### src/rtl/lemming_status_monitor.sv
// lemming_status_monitor
//
// Watches the one-hot status outputs of a lemming walker FSM and keeps a
// running record of what the lemming has been doing. It tracks the length of
// the most recent fall, whether a fall was fatal, how many times the walk
// direction reversed and how many digs were started. Every output is a
// flop; nothing combinational reaches a port.
//
// Optional feature: define LEMMING_MON_ONEHOT_CHECK_EN to build the status
// encoding checker that drives onehot_err. Without it, onehot_err is tied to
// 0 and no checker logic exists.
//
// Parameter
//   SPLAT_LIMIT  longest fall, in cycles, that is survived (1..30)
//
// Ports
//   clk          clock; all state changes on its rising edge
//   reset        synchronous, active-high reset
//   walk_left    upstream status: walking left
//   walk_right   upstream status: walking right
//   aaah         upstream status: falling
//   digging      upstream status: digging
//   alive        1 until a fatal fall lands
//   splat        sticky flag, set when a fatal fall lands
//   fall_len     length in cycles of the most recently completed fall (sat. 31)
//   turn_count   walk-direction reversals, wraps 255 -> 0
//   dig_count    digs started, saturates at 255
//   onehot_err   1 for each sample whose status inputs are not one-hot
//   state_dbg    current monitor state (0 WALK, 1 FALL, 2 DIG, 3 DEAD)
//
// Handshake: there is none. The upstream status lines are level signals that
// are sampled on every rising edge; no valid/ready pairing applies.

module lemming_status_monitor #(
    parameter int SPLAT_LIMIT = 20
) (
    input  logic       clk,
    input  logic       reset,
    input  logic       walk_left,
    input  logic       walk_right,
    input  logic       aaah,
    input  logic       digging,
    output logic       alive,
    output logic       splat,
    output logic [4:0] fall_len,
    output logic [7:0] turn_count,
    output logic [7:0] dig_count,
    output logic       onehot_err,
    output logic [1:0] state_dbg
);

    typedef enum logic [1:0] {
        WALK = 2'd0,
        FALL = 2'd1,
        DIG  = 2'd2,
        DEAD = 2'd3
    } state_t;

    localparam logic [4:0] SPLAT_LIM5 = 5'(SPLAT_LIMIT);

    state_t     state;
    state_t     state_d;

    logic [4:0] fcnt;
    logic [4:0] fcnt_d;
    logic       prev_left;
    logic       prev_right;
    logic       prev_dig;

    logic       alive_d;
    logic       splat_d;
    logic [4:0] fall_len_d;
    logic [7:0] turn_count_d;
    logic [7:0] dig_count_d;
    logic       prev_left_d;
    logic       prev_right_d;
    logic       prev_dig_d;

    // Being in FALL means the previous sample had aaah=1, so a current sample
    // with aaah=0 is the landing.
    logic       landing;
    logic       fatal_landing;
    logic       reversal;

    assign landing       = (state == FALL) && !aaah;
    assign fatal_landing = landing && (fcnt > SPLAT_LIM5);

    // Only a direct walk-to-walk flip counts. Requiring the previous state to
    // be WALK and the current sample to be neither falling nor digging keeps
    // reversals that pass through FALL or DIG out of the count.
    assign reversal = (state == WALK) && !aaah && !digging &&
                      ((prev_left && walk_right) || (prev_right && walk_left));

    assign state_dbg = state;

    // ------------------------------------------------------------------
    // State register
    // ------------------------------------------------------------------
    always_ff @(posedge clk) begin
        if (reset) begin
            state <= WALK;
        end else begin
            state <= state_d;
        end
    end

    // ------------------------------------------------------------------
    // Next-state logic
    // ------------------------------------------------------------------
    always_comb begin
        state_d = state;
        if (state != DEAD) begin
            if (fatal_landing) begin
                state_d = DEAD;
            end else if (aaah) begin
                state_d = FALL;
            end else if (digging) begin
                state_d = DIG;
            end else begin
                state_d = WALK;
            end
        end
    end

    // ------------------------------------------------------------------
    // Output / counter next values. DEAD freezes everything by leaving
    // every *_d at its current value.
    // ------------------------------------------------------------------
    always_comb begin
        fcnt_d       = fcnt;
        alive_d      = alive;
        splat_d      = splat;
        fall_len_d   = fall_len;
        turn_count_d = turn_count;
        dig_count_d  = dig_count;
        prev_left_d  = prev_left;
        prev_right_d = prev_right;
        prev_dig_d   = prev_dig;

        if (state != DEAD) begin
            prev_left_d  = walk_left;
            prev_right_d = walk_right;
            prev_dig_d   = digging;

            if (aaah) begin
                if (fcnt != 5'd31) begin
                    fcnt_d = fcnt + 5'd1;
                end
            end else begin
                fcnt_d = 5'd0;
            end

            if (landing) begin
                fall_len_d = fcnt;
            end

            if (fatal_landing) begin
                splat_d = 1'b1;
                alive_d = 1'b0;
            end

            if (reversal) begin
                turn_count_d = turn_count + 8'd1;
            end

            // A landing straight into digging also lands here as a dig start.
            if (digging && !prev_dig && (dig_count != 8'd255)) begin
                dig_count_d = dig_count + 8'd1;
            end
        end
    end

    // ------------------------------------------------------------------
    // Output and datapath registers
    // ------------------------------------------------------------------
    always_ff @(posedge clk) begin
        if (reset) begin
            fcnt       <= 5'd0;
            alive      <= 1'b1;
            splat      <= 1'b0;
            fall_len   <= 5'd0;
            turn_count <= 8'd0;
            dig_count  <= 8'd0;
            prev_left  <= 1'b1;
            prev_right <= 1'b0;
            prev_dig   <= 1'b0;
        end else begin
            fcnt       <= fcnt_d;
            alive      <= alive_d;
            splat      <= splat_d;
            fall_len   <= fall_len_d;
            turn_count <= turn_count_d;
            dig_count  <= dig_count_d;
            prev_left  <= prev_left_d;
            prev_right <= prev_right_d;
            prev_dig   <= prev_dig_d;
        end
    end

    // ------------------------------------------------------------------
    // Status encoding checker. Runs in every state, DEAD included, and
    // feeds nothing but onehot_err.
    // ------------------------------------------------------------------
`ifdef LEMMING_MON_ONEHOT_CHECK_EN
    always_ff @(posedge clk) begin
        if (reset) begin
            onehot_err <= 1'b0;
        end else begin
            onehot_err <= !$onehot({walk_left, walk_right, aaah, digging});
        end
    end
`else
    assign onehot_err = 1'b0;
`endif

endmodule
### config.mk
export PLATFORM = ihp-sg13g2
export DESIGN_NAME = lemming_status_monitor
export DESIGN_NICKNAME = d
export VERILOG_FILES = /design/src/rtl/lemming_status_monitor.sv
export SDC_FILE = /design/constraint.sdc
export NUM_CORES = 1
export LEC_CHECK = 0
export BUFFER_PORTS_ARGS = -buffer_cell sg13g2_buf_2
export CORE_MARGIN = 35
export CORE_UTILIZATION = 35
export DETAILED_ROUTE_END_ITERATION = 8
export PLACE_DENSITY = 0.51
export SYNTH_ARGS = -nofsm -noshare
export SYNTH_HDL_FRONTEND = slang
export SYNTH_SLANG_ARGS = --single-unit
### constraint.sdc
create_clock -name clk -period 1.95 [get_ports clk]
set_clock_uncertainty 0.15 [all_clocks]
set_input_delay 0.2925 -clock clk [delete_from_list [all_inputs] [get_ports clk]]
set_output_delay 0.2925 -clock clk [all_outputs]
set_load 0.05 [all_outputs]
# ---- After elaboration in Yosys (flattened, before gate mapping)
# Index checks and enable logic that the tools add are counted.
# Widths: inputs -> output; s select.
dict set report op_classes {
  eq_ne 5
  addsub 3
  mux 5
  n_lt_le_gt_ge 1
  n_reduce_logical 19
}
# cell count
set ops {}
lappend ops {{$add 8x1->8 const B} 2}
lappend ops {{$mux 5} 2}
lappend ops {{$reduce_and 2->1} 5}
lappend ops {{$logic_and 1x1->1} 9}
lappend ops {{$ne 8x8->1 const B} 1}
lappend ops {{$mux 2} 3}
lappend ops {{$add 5x1->5 const B} 1}
lappend ops {{$gt 5x5->1 const B} 1}
lappend ops {{$ne 5x5->1 const B} 1}
lappend ops {{$logic_not 1->1} 3}
lappend ops {{$eq 2x1->1 const B} 1}
lappend ops {{$logic_not 2->1} 1}
lappend ops {{$ne 2x1->1 const B} 1}
lappend ops {{$ne 2x2->1 const B} 1}
lappend ops {{$logic_or 1x1->1} 1}
dict set report word_totals {
  out_inout_bits 26
  reg_bits 33
}

# ---- Depth between registers and ports, before layout
# Gate-level depths: netlist of run 1.
dict set report depth {
  depth_word 5
  mapped_depth 6
  depth_no_buf 4
}

# ---- Least setup slack after synthesis of run 1
# OpenSTA, ideal clock, no wires.
dict set report synth_path {
  path_kind {flip-flop to flip-flop}
  startpoint {reg state[0], in the netlist state_dbg[0]}
  endpoint {reg turn_count[6]}
  path_stages_with_launch 7
  setup_slack_ps 685
  arrival_ps 991
  n_path_buf 2
  path_cell_list {dfrbpq_1 > buf_8 > or4_1 > buf_4 > nor4_2 > xnor2_1 > nor2_1}
}
dict set report synth_between {
  elab_chain_cells 5
}
# item line_no
set synth_rtl {}
lappend synth_rtl {{start, declared} 61} ;# state_t state;
lappend synth_rtl {{start signal, assigned} 103} ;# state <= state_d;
lappend synth_rtl {{$logic_not 2->1} 91} ;# assign reversal = (state == WALK) && !aaah && !digging &&
lappend synth_rtl {{$logic_and 1x1->1 (3 in series)} 91}
lappend synth_rtl {{$reduce_and 2->1 (no line) *} n/a}
lappend synth_rtl {{end signal, assigned} 192} ;# turn_count <= turn_count_d;
lappend synth_rtl {{end, declared} 46} ;# output logic [7:0] turn_count,
# Every way passes the cells marked *; elsewhere a longest branch is shown, timed or not.
# A chain may end at the register's enable or synchronous reset.

# ---- Final worst setup path of run 1
dict set report layout_path {
  startpoint {reg state[1], in the netlist state_dbg[1]}
  endpoint {reg dig_count[5]}
}
dict set report layout_between {
  elab_chain_cells 2
}
# item line_no
set layout_rtl {}
lappend layout_rtl {{$ne 2x2->1} 140} ;# if (state != DEAD) begin
lappend layout_rtl {{$reduce_and 2->1 (no line)} n/a}
lappend layout_rtl {{end signal, assigned} 193} ;# dig_count <= dig_count_d;
lappend layout_rtl {{end, declared} 47} ;# output logic [7:0] dig_count,
# Every way passes these cells.

==> run summary, run 1 <==
The congestion estimate from routability-driven global placement came to 0.485. Sorting the synthesized cells by area gives the leading types as sg13g2_dfrbpq_1 54%, sg13g2_a21oi_1 6.1%, sg13g2_nand2_1 5.1%. The die is 162 µm tall.

CTS built an H-tree with a depth of 3. The run gives 0 as the number of setup buffers added after CTS. The tools report the clock root buffer master as sg13g2_buf_4.

During tapcell insertion the tool placed 0 well taps. After layout, the minimum clock period comes to 1260 ps. The number of hold-slack violations in the final timing report is 0, and the TritonCTS buffer count is 9. The die is 162 µm wide.

Setup repair after global routing left no endpoint under its margin. After the last flow step, the layout net total stands at 254. The logs give 1900 ps for the required time at the worst-slack endpoint and 0.822 for the max-slew headroom at the worst pin. At the pin with the least slew margin, the transition time is 447 ps.

Counting flops and latches in the post-synthesis netlist gives 33. The core region is 0.00801 mm². After detailed routing, the number of vias per cell comes to 5.18. The initial core utilization was 0.372.

The power consumption is 1350 µW. TritonCTS built the clock tree. The worst min-delay path category is input pin to flip-flop. Once detailed placement completed, the half-perimeter wirelength came to 4560 µm. The logs give 0 for the count of inserted antenna diode cells and 0.0312 for the overall fraction of global-route tracks in use.

The fmax was 0.793 GHz. The first-iteration detailed-routing DRC count was 38; the clock edge transition at the registers on the reported setup and hold paths was 40 ps. The run finished with clean final reports. The total overflow left after global routing is 0. The global-route wire length before repair is 8910 µm, and the synthesized netlist cell count is 177. The top flip-flop cell by instance count after synthesis is sg13g2_dfrbpq_1. Across the run, the number of max-cap violations was 0.

The run gives 0.542 as the fraction of the yosys area taken by sequential cells. The fraction of the cycle the final worst path needs is 0.647. In this run the remaining antenna-violating nets after routing total 0.

The number of library cell types mapped by synthesis was 30. After detailed routing, the average wire length per cell comes to 22.6 µm. The logs give 1431 for the number of global-route vias before repair and 237 for the number of placed instances, taps included. For this block, the via count after detailed routing is 1311. In this run the count of I/O pins placed on the die edge is 32.

Setup violations remaining at the end of the flow were counted as 0. STA puts the critical path data arrival time at 1210 ps. The tools report the final count of pins violating max slew as 0.

Gates resized during post-CTS repair numbered 0. The first detailed-routing pass took 4 iterations. The post-detailed-routing wire length came out at 5710 µm.

The number of warnings reported in the yosys synthesis log was 1; the number of buffers added to fix hold violations after cts was 0. The post-synthesis cell type with the largest combined area was sg13g2_dfrbpq_1. Highest fanout seen on the critical path: 8.

Fill cells in the final layout number 510. The area share of the largest cell type after synthesis came out at 0.542. After detailed routing, the number of remaining DRC violations is 0. After synthesis, the mean cell area works out to 16.9 µm².

The number of sinks driven by the clock tree was 33; the signed area change from the synthesized netlist to the final layout was 21.0%. The floorplan has 23 rows. The worst IR drop on VDD came out at 5.19 mV. Total power density per cell area: 373 mW/mm². Total die area: 0.0263 mm². The clock network latency to the later pin of the worst-skew pair is 220 ps. Category of the worst setup path capture point: a flip-flop. Leaving out fill and tap cells, the most frequent cells in the layout are 33 x sg13g2_dfrbpq_1, 33 x sg13g2_tiehi, 30 x sg13g2_buf_2. The analysis attributes to cell leakage a power of 0.282 µW. For the non-filler instance count after layout, the log shows 253. The run gives 9 as the largest net degree at the start of global routing. The worst hold path was traced through 2 stages.

Number of antenna violations at the first check in global routing: 0. The longest clock path from root to sink contains 2 buffers. The type of element launching the critical path was a flip-flop. During placement, the flow inserted port buffers numbering 30. On the final layout, the worst hold slack is 91.0 ps. Share of final-layout standard cells stronger than drive strength 1: 0.182. The number of max-fanout violations in the final report is 0, and the length in cells of the worst reg-to-reg path is 5.

The combined area of all synthesized cells is 0.00298 mm². Adding up every negative setup slack in the final design gives 0 ps. The type of the setup path with the least slack is flip-flop to flip-flop.
-- worst paths after layout --
kind                 from            to  slack (ps)
max          state_dbg[1]  dig_count[5]         690
min                 reset       fcnt[1]          90
max reg2reg  state_dbg[1]  dig_count[5]         690
min reg2reg   fall_len[0]   fall_len[0]         150
-- through the flow --
step | setup slack (ps) | area [µm²] | utilization
finish | 689 | 3610 | 0.451
detailed placement | 600 | 3440 | 0.430
floorplan | 685 | 3220 | -
CTS | 673 | 3610 | 0.451
global placement | 600 | 3440 | 0.430
global route | 603 | 3610 | 0.451
-- report_power, final --
part	switching [µW]	internal, µW	total (µW)
registers	8.13	924	932
logic	48.5	16.2	64.8
clock network	169	180	349
-- metal layers --
layer / wire length (µm) / global-route usage / up-vias
Metal2: 3000 / 0.0760 / 565
Metal4: 31 / 0 / 0
Metal1: - / - / 740
Metal5: 0 / 0 / -
Metal3: 2680 / 0.0512 / 6
-- cells in the mapped netlist, types with 5 or more instances --
cell             count
sg13g2_nor3_1       12
sg13g2_nand2_1      21
sg13g2_o21ai_1       6
sg13g2_nor4_2        5
sg13g2_nor2_1       19
sg13g2_dfrbpq_1     33
sg13g2_xnor2_1       8
sg13g2_inv_1        11
sg13g2_a21oi_1      20
sg13g2_nand3_1       8
sg13g2_buf_1         5
-- registers in the layout, summed over array words and instances, names as in the netlist --
signal      cells
state_dbg       2
splat           1
fcnt            5
alive           1
fall_len        5
prev_right      1
prev_left       1
turn_count      8
dig_count       8
prev_dig        1
-- cell families (layout without fill, tap and decap cells) --
kind of cell | Yosys count | after routing | synth area share
AND/OR/NAND/NOR | 86 | 86 | 0.273
flip-flops | 33 | 33 | 0.542
AO/OA/AOI/OAI | 29 | 29 | 0.0918
buffers and inverters | 19 | 63 | 0.0499
XOR/XNOR | 8 | 8 | 0.0389
other | 2 | 34 | 0.00487
-- area by class of cell --
class / instances / area [µm²] / area share
Clock buffer: 9 / 131 / 0.0362
Clock inverter: 7 / 38.1 / 0.0106
Inverter: 11 / 59.9 / 0.0166
Multi-Input combinational cell: 123 / 1200 / 0.333
Sequential cell: 33 / 1620 / 0.448
Tie cell: 34 / 247 / 0.0683
Timing Repair Buffer: 36 / 316 / 0.0874
-- worst max-delay path, stage by stage (launching register included) --
cell,delay [ps]
sg13g2_dfrbpq_1,230
sg13g2_and2_1,120
sg13g2_buf_1,170
sg13g2_nor4_2,230
sg13g2_and4_1,200
sg13g2_nor3_1,40
Power figures use the tool's default switching activity.
==> run 2, diff against run 1 <==
--- a/config.mk
+++ b/config.mk
@@ -5,6 +5,7 @@
 export SDC_FILE = /design/constraint.sdc
 export NUM_CORES = 1
 export LEC_CHECK = 0
+export ABC_AREA = 1
 export BUFFER_PORTS_ARGS = -buffer_cell sg13g2_buf_2
 export CORE_MARGIN = 35
 export CORE_UTILIZATION = 35
==> constraint.sdc (replaced) <==
create_clock -name clk -period 1.2 [get_ports clk]
set_clock_uncertainty 0.15 [all_clocks]
set_input_delay 0.18 -clock clk [delete_from_list [all_inputs] [get_ports clk]]
set_output_delay 0.18 -clock clk [all_outputs]
set_load 0.05 [all_outputs]
==> run 2 against run 1 <==
Effect of this change: global-route usage hardly changed; non-clock buffer count is 22 higher; hold slack worse by 70 ps; die area is 2.3% lower.
==> run summary, run 2 <==
The number of different library cells used by synthesis comes to 21. The run gives 0.565 as the fraction of the yosys area taken by sequential cells. The worst min-delay path category is input pin to flip-flop. The fmax came out at 0.878 GHz.

The design draws 2240 µW. The die boundary height works out to 160 µm. The tap cell instance count is 0. The highest fanout seen on the critical path works out to 3. The maximum root-to-sink buffer count came out at 2. Summing all non-filler instances in the final layout gives an area of 0.00378 mm². The initial core utilization was 0.365; the width of the chip was 160 µm. The run gives 3 as the number of H-tree levels. The number of antenna violations at the first check in global routing is 0, and the share of final-layout standard cells stronger than drive strength 1 is 0.258. The tools report the synthesized netlist cell count as 185. The signed area change from the synthesized netlist to the final layout was 32.1%; the post-detailed-routing wire length was 5710 µm.

The tools report the I/O pin total as 32. The most common cell in the synthesized netlist is sg13g2_dfrbpq_1. Required time at the worst-slack endpoint: 1160 ps. The number of iterations in the first detailed-routing pass was 4. The smallest clock period supported by the final layout is computed as 1140 ps.

The transition time at the pin with the least slew margin works out to 201 ps. In the post-synthesis netlist, the biggest area contributors are sg13g2_dfrbpq_1 56%, sg13g2_a21oi_1 7.0%, sg13g2_nand2_1 5.3%. The buffering stage count on the worst path with inverters included came out at 1. The clock root buffer master was sg13g2_buf_4. The number of global-route vias before repair is 1437. The type of the setup path with the least slack is flip-flop to flip-flop. The type of element launching the critical path is a flip-flop.

The area share of the largest cell type after synthesis is 0.565, and the delay of the slowest cell on the worst path is 190 ps. Summing all placed instances gives a cell area of 0.00348 mm². The wire-length estimate of the detail-placed layout is 4500 µm. The run gives 0.00785 mm² as the core area. The commonest non-fill, non-tap cell in the layout is sg13g2_buf_2.

TritonCTS created 9 clock buffers. For the worst flop-to-flop path, the logic depth is 8. The worst hold path begins at aaah. Top flip-flop cell by instance count after synthesis: sg13g2_dfrbpq_1. TritonCTS built the clock tree. Max-cap violations in this run came to 0.

The placement row count is 23. The final count of pins violating max slew was 0. Sorting the synthesized cells by how often they occur yields 33 x sg13g2_dfrbpq_1, 26 x sg13g2_inv_1, 22 x sg13g2_a21oi_1. Summed over all cells, the static leakage comes to 0.261 µW. In this run the critical register-to-register path is launched from dig_count[2]. For the detailed-route via count, the log shows 1394. The post-synthesis cell type with the largest combined area was sg13g2_dfrbpq_1. At the end of the flow, the number of nets in the layout was 288. The synthesized design contains 33 register bits. The average cell area after synthesis works out to 15.5 µm². The worst IR drop on VDD came out at 3.87 mV. The number of sinks driven by the clock tree was 33; the overall fraction of global-route tracks in use was 0.0316.

The worst register-to-register path ends at dig_count[6]. The number of warnings reported in the yosys synthesis log is 1. The clock edge transition at the registers on the reported setup and hold paths is 40 ps, and the total DRC errors in the routed layout is 0. For the worst-case register-to-register setup slack, the log shows 60 ps. The largest individual stage delay along the critical path comes from the cell sg13g2_dfrbpq_2.

The worst setup path is captured at a flip-flop. The run gives 0 as the number of max-fanout violations in the final report. Setup repair after global routing could not meet its margin everywhere. Routability congestion estimate from global placement: 0.481.

Entering global routing, the biggest net connects 9 pins. The sink of the worst hold path is fcnt[0]. Counting instances, the worst hold path has a depth of 3. The count of nets left with antenna violations once routing finished came out at 0. The wire length per cell was 19.9 µm; the fraction of the cycle the final worst path needs was 0.949. The flow ran to the end, and the final reports show no timing, DRC or antenna violations.

Clock network latency to the later pin of the worst-skew pair: 230 ps. Traced cell by cell, the critical path runs through nand3_1, nor3_2, buf_2, and2_2, nand2_2, nand2b_1, nand2_1, nor2_1. The tools report the max-slew headroom at the worst pin as 0.920. The first routing iteration left 48 violations. Number of failing setup endpoints in the final timing report: 0. In the layout the commonest cells are 34 x sg13g2_buf_2, 33 x sg13g2_tiehi, 31 x sg13g2_inv_1. The cell family contributing the most delay on the critical path is simple AND/OR/NAND/NOR gates. The number of hold-slack violations in the final timing report is 0. Global-route wire length before repair: 8700 µm. Number of input and output port buffers inserted: 30. At the worst endpoint, the arrival time is 1100 ps. In the final layout, the registers with the most flip-flops are dig_count: 8 flops, turn_count: 8 flops. The aggregate global routing overflow is 0. Dividing total power by cell area gives a power density of 592 mW/mm². For the count of inserted antenna diode cells, the log shows 0. Summing every instance area after synthesis gives 0.00286 mm².

Fill cells in the final layout number 509. The tools report the total die area as 0.0257 mm². Dividing the detail-routed via count by the number of cells gives 4.86.
[run 2: final cells by class]
class                      count  area (µm²)  share of cell area
clock buffer                   9         131              0.0345
tie                           34         247              0.0653
multi-input combinational    119        1080               0.286
clock inverter                 7        38.1              0.0101
timing repair buffer          58         501               0.132
sequential                    33        1630               0.432
inverter                      27         152              0.0403
[run 2: where the power goes]
group	internal (µW)	switching [µW]
clock	292	277
combinational	43.8	101
sequential	1510	10.2
[run 2: metrics by stage]
step,utilization,TNS (ps),std cells,hold slack [ps],worst slack [ps]
floorplan,-,-7.75,217,125,-4.55
global placement,0.444,0,261,143,18.3
detailed placement,0.444,0,261,145,3.61
CTS,0.469,0,279,7.38,8.53
global route,0.482,-53.7,287,6.17,-28.7
finish,0.482,0,287,21.3,61.1
[run 2: worst min-delay path, cell delays in order]
cell and delay (ps):
sg13g2_buf_2 70, sg13g2_a21oi_1 70, sg13g2_nor3_1 40
[run 2: metal layers]
metal   wire length [µm]  track usage
Metal2              3010       0.0738
Metal3              2680       0.0545
Metal4                28            0
Metal5                 0            0
[run 2: cell families after synthesis]
kind of cell / count (synthesis) / share of synthesized area
AO/OA/AOI/OAI: 36 / 0.114
buffers and inverters: 31 / 0.0647
flip-flops: 33 / 0.565
other: 2 / 0.00507
AND/OR/NAND/NOR: 83 / 0.251
[run 2: how the worst max path moves through the flow]
| stage | from | end | slack [ps] | cells past startpoint |
|---|---|---|---|---|
| after global placement | aaah | turn_count[7] | 20 | 9 |
| final | dig_count[2] | dig_count[6] | 60 | 8 |
| after detailed placement | aaah | turn_count[7] | 4 | 9 |
| after CTS | state_dbg[0] | turn_count[7] | 9 | 8 |
| after floorplan | dig_count[0] | dig_count[2] | -5 | 7 |
| after global routing | dig_count[2] | dig_count[6] | -30 | 7 |
[run 2: what timing repair did]
action                                  4_1_cts  5_1_grt
setup buffers                                 0        8
endpoints found under the setup margin        0       13
endpoints found under the hold margin         4        0
gates resized for setup                       0       11
hold buffers                                  2        0
==> run 3, diff against run 2 <==
--- a/config.mk
+++ b/config.mk
@@ -7,10 +7,10 @@
 export LEC_CHECK = 0
 export ABC_AREA = 1
 export BUFFER_PORTS_ARGS = -buffer_cell sg13g2_buf_2
-export CORE_MARGIN = 35
 export CORE_UTILIZATION = 35
 export DETAILED_ROUTE_END_ITERATION = 8
 export PLACE_DENSITY = 0.51
+export REMOVE_ABC_BUFFERS = 1
 export SYNTH_ARGS = -nofsm -noshare
 export SYNTH_HDL_FRONTEND = slang
 export SYNTH_SLANG_ARGS = --single-unit
==> constraint.sdc (replaced) <==
create_clock -name clk -period 1.2 [get_ports clk]
set_clock_uncertainty 0.15 [all_clocks]
set_input_delay 0.06 -clock clk [delete_from_list [all_inputs] [get_ports clk]]
set_output_delay 0.06 -clock clk [all_outputs]
set_load 0.05 [all_outputs]
==> run 3 against run 2 <==
Effect of this change: combinational power rose by 8%; clock power hardly changed; utilization grew 1.7 points; sequential power about the same; sequential share of layout area decreased by 1.4 points; final area rose by 2.9%; cell count rose by 3.1%; register-to-register slack worse by 20 ps; hold slack lost 14 ps; power rose by 0.53%; critical path type is now input pin to flip-flop.
==> run summary, run 3 (synthesis results as in run 2) <==
The run finished with clean final reports. For the max-cap violation count, the log shows 0. Overall power consumption after layout is estimated at 2250 µW. After detailed routing, the number of remaining DRC violations is 0.

The clock passes through at most 2 buffers. The number of vias per cell is 4.76, and the number of iterations in the first detailed-routing pass is 4. Number of antenna violations at the first check in global routing: 0. The worst setup path is of the input pin to flip-flop kind. The detailed-route via count was 1409. The clock net in this run drives a total of 33 sinks. Static timing analysis puts the maximum clock frequency at 0.857 GHz.

By instance count, the cell type seen most on the critical path is sg13g2_nand2_2. The length in cells of the worst reg-to-reg path was 7. The fraction of the cycle the final worst path needs is 0.972, and the worst-case register-to-register setup slack is 40 ps. Terminus of the critical flop-to-flop path: dig_count[2].

The clock edge transition at the registers on the reported setup and hold paths came out at 40 ps. The commonest non-fill, non-tap cell in the layout was sg13g2_tiehi. Power share of the sequential group: 0.676. The category of the worst setup path capture point was a flip-flop. From left edge to right edge, the die measures 125 µm. The wire length per cell is 17.8 µm. The startpoint of the most critical setup path was walk_left. The logs give 3.35 mV for the worst IR drop on VDD and 1860 µW for the internal power component. For the number of hold-slack violations in the final timing report, the log shows 0. Across the placement rows, the number of tap cells is 0. TritonCTS created 9 clock buffers. Total die area: 0.0157 mm².

On the critical path, the stage with the largest delay is an instance of sg13g2_dlygate4sd3_1. The share of final-layout standard cells stronger than drive strength 1 is 0.216. During placement, the flow inserted port buffers numbering 30. The critical path goes through dlygate4sd3_1, buf_2, nand2_1, nand2_2, nand2_2, nor3_2, nand3_1, buf_1, nor2b_1.

On the worst path, the slowest cell contributes a delay of 350 ps. After filler insertion, the fill cell instance count of the layout stands at 483. Summed over all layers, the global routing overflow is 0.

At the pin with the least slew margin, the transition time is 246 ps. The overall fraction of global-route tracks in use is 0.0472, and the final count of pins violating max slew is 0. Setup repair after global routing could not meet its margin everywhere. At the end of routability-driven placement, the weighted congestion stood at 0.454.

Summed over all cells, the static leakage comes to 0.257 µW. The tools report the endpoint arrival time on the critical path as 1130 ps. The switching power share of the total is 0.173, and the core utilization of the finished layout is 0.498.

Summing all flip-flop and latch instances after layout gives 0.00162 mm². Leaving out fill and tap cells, the most frequent cells in the layout are 33 x sg13g2_tiehi, 32 x sg13g2_inv_1, 30 x sg13g2_buf_2. The worst setup path is launched from an input pin.

Non-filler instance count after layout: 296. In this run the worst hold path is classified as input pin to flip-flop. The run gives 0.254 as the part of the power in the clock network. Number of max-fanout violations in the final report: 0.

The total power density per cell area is 578 mW/mm², and the number of H-tree levels is 3. The initialized floorplan defines 23 standard-cell rows. The multi-input combinational cells in the finished layout cover a total of 0.00108 mm². The tools report the first-iteration detailed-routing DRC count as 60.

The time the worst path needs with I/O delays and setup is 1170 ps. The I/O pin total came out at 32. The end of the critical path was turn_count[6].

Compared with the post-synthesis result, the final layout area differs by 36.0%. The clock root buffer master was sg13g2_buf_4. The max-slew headroom at the worst pin was 0.902. The switching power of the nets came out at 390 µW.

The first global-routing pass estimated 7960 µm of wire. The total area inside the core boundary comes to 0.00780 mm². The tools report the portion of total power attributed to combinational logic as 0.070. The final layout contains routed wiring with a total length of 5260 µm.

Summed over all nets, the half-perimeter wirelength after detailed placement is 3760 µm. The largest registers in the layout are dig_count: 8 flops, turn_count: 8 flops. Counting tap cells, the placed design contains a total of 255 instances. Measured along the y axis, the die boundary spans 125 µm. STA puts the critical path data required time at 1160 ps. The reg-to-reg startpoint is dig_count[2]. Number of failing setup endpoints in the final timing report: 0. At the later pin of the worst-skew pair, clock insertion delay measures 220 ps.

0 antenna diodes ended up in the layout. TritonCTS built the clock tree. For the number of nets in the layout, the log shows 297. In this run the remaining antenna-violating nets after routing total 0. For the largest net degree at the start of global routing, the log shows 9. In this run the worst path has a maximum fanout of 5. The run gives 1391 as the number of global-route vias before repair. The run gives 0.367 as the initial core utilization.
[run 3: changes by cell type in the layout (fill, tap and decap cells not counted), sizes merged]
cell	delta
dlygate4sd3	+6
buf	+3
[run 3: per-stage QoR]
step / worst slack [ps] / area (µm²) / hold WS [ps] / TNS, ps
finish: 33.2 / 3890 / 7.29 / 0
global placement: 52.6 / 3420 / 82.4 / 0
CTS: 16.2 / 3700 / -82.0 / 0
global route: -55.7 / 3890 / 17.3 / -321
floorplan: -114 / 3060 / -37.3 / -632
detailed placement: 35.5 / 3420 / 91.2 / 0
[run 3: worst max-delay path, delay by kind of cell]
family / cells / cell delay [ps]
and+or+nand+nor: 6 / 540
buffers and inverters: 3 / 520
[run 3: timing repair]
item / in CTS / in global routing
endpoints found under the hold margin: 12 / 1
setup buffers: 0 / 17
hold buffers: 7 / 1
setup endpoints to repair: 0 / 12
resized for setup: 0 / 13
[run 3: metal layers]
metal,global-route usage,wire (µm),up-vias
Metal1,-,-,808
Metal2,0.123,3030,581
Metal3,0.0721,2150,20
Metal4,0,83,0
Metal5,0,0,-
[run 3: worst min-delay path by stage]
stage                       start       endpoint  cells past startpoint
final                     digging  turn_count[0]                      6
after global routing      digging  turn_count[0]                      6
after CTS                 digging   state_dbg[1]                      3
after detailed placement    reset  turn_count[2]                      2
after global placement      reset  turn_count[2]                      2
after floorplan             reset   dig_count[7]                      1
[run 3: area by class of cell]
cell class	count	share of cell area
multi-input cells	119	0.277
flip-flops and latches	33	0.417
tie cells	34	0.0634
clock buffers	9	0.0336
repair buffers	67	0.160
inverters	27	0.0396
clock inverters	7	0.00979
[run 3: power by group through the flow]
stage / sequential [µW] / clock (µW) / combinational, µW
4_1_cts: 1520 / 599 / 146
3_5_place_dp: 1540 / 0 / 132
2_1_floorplan: 1560 / 0 / 57.8
3_3_place_gp: 1540 / 0 / 131
6_report: 1520 / 571 / 157
5_1_grt: 1520 / 646 / 174
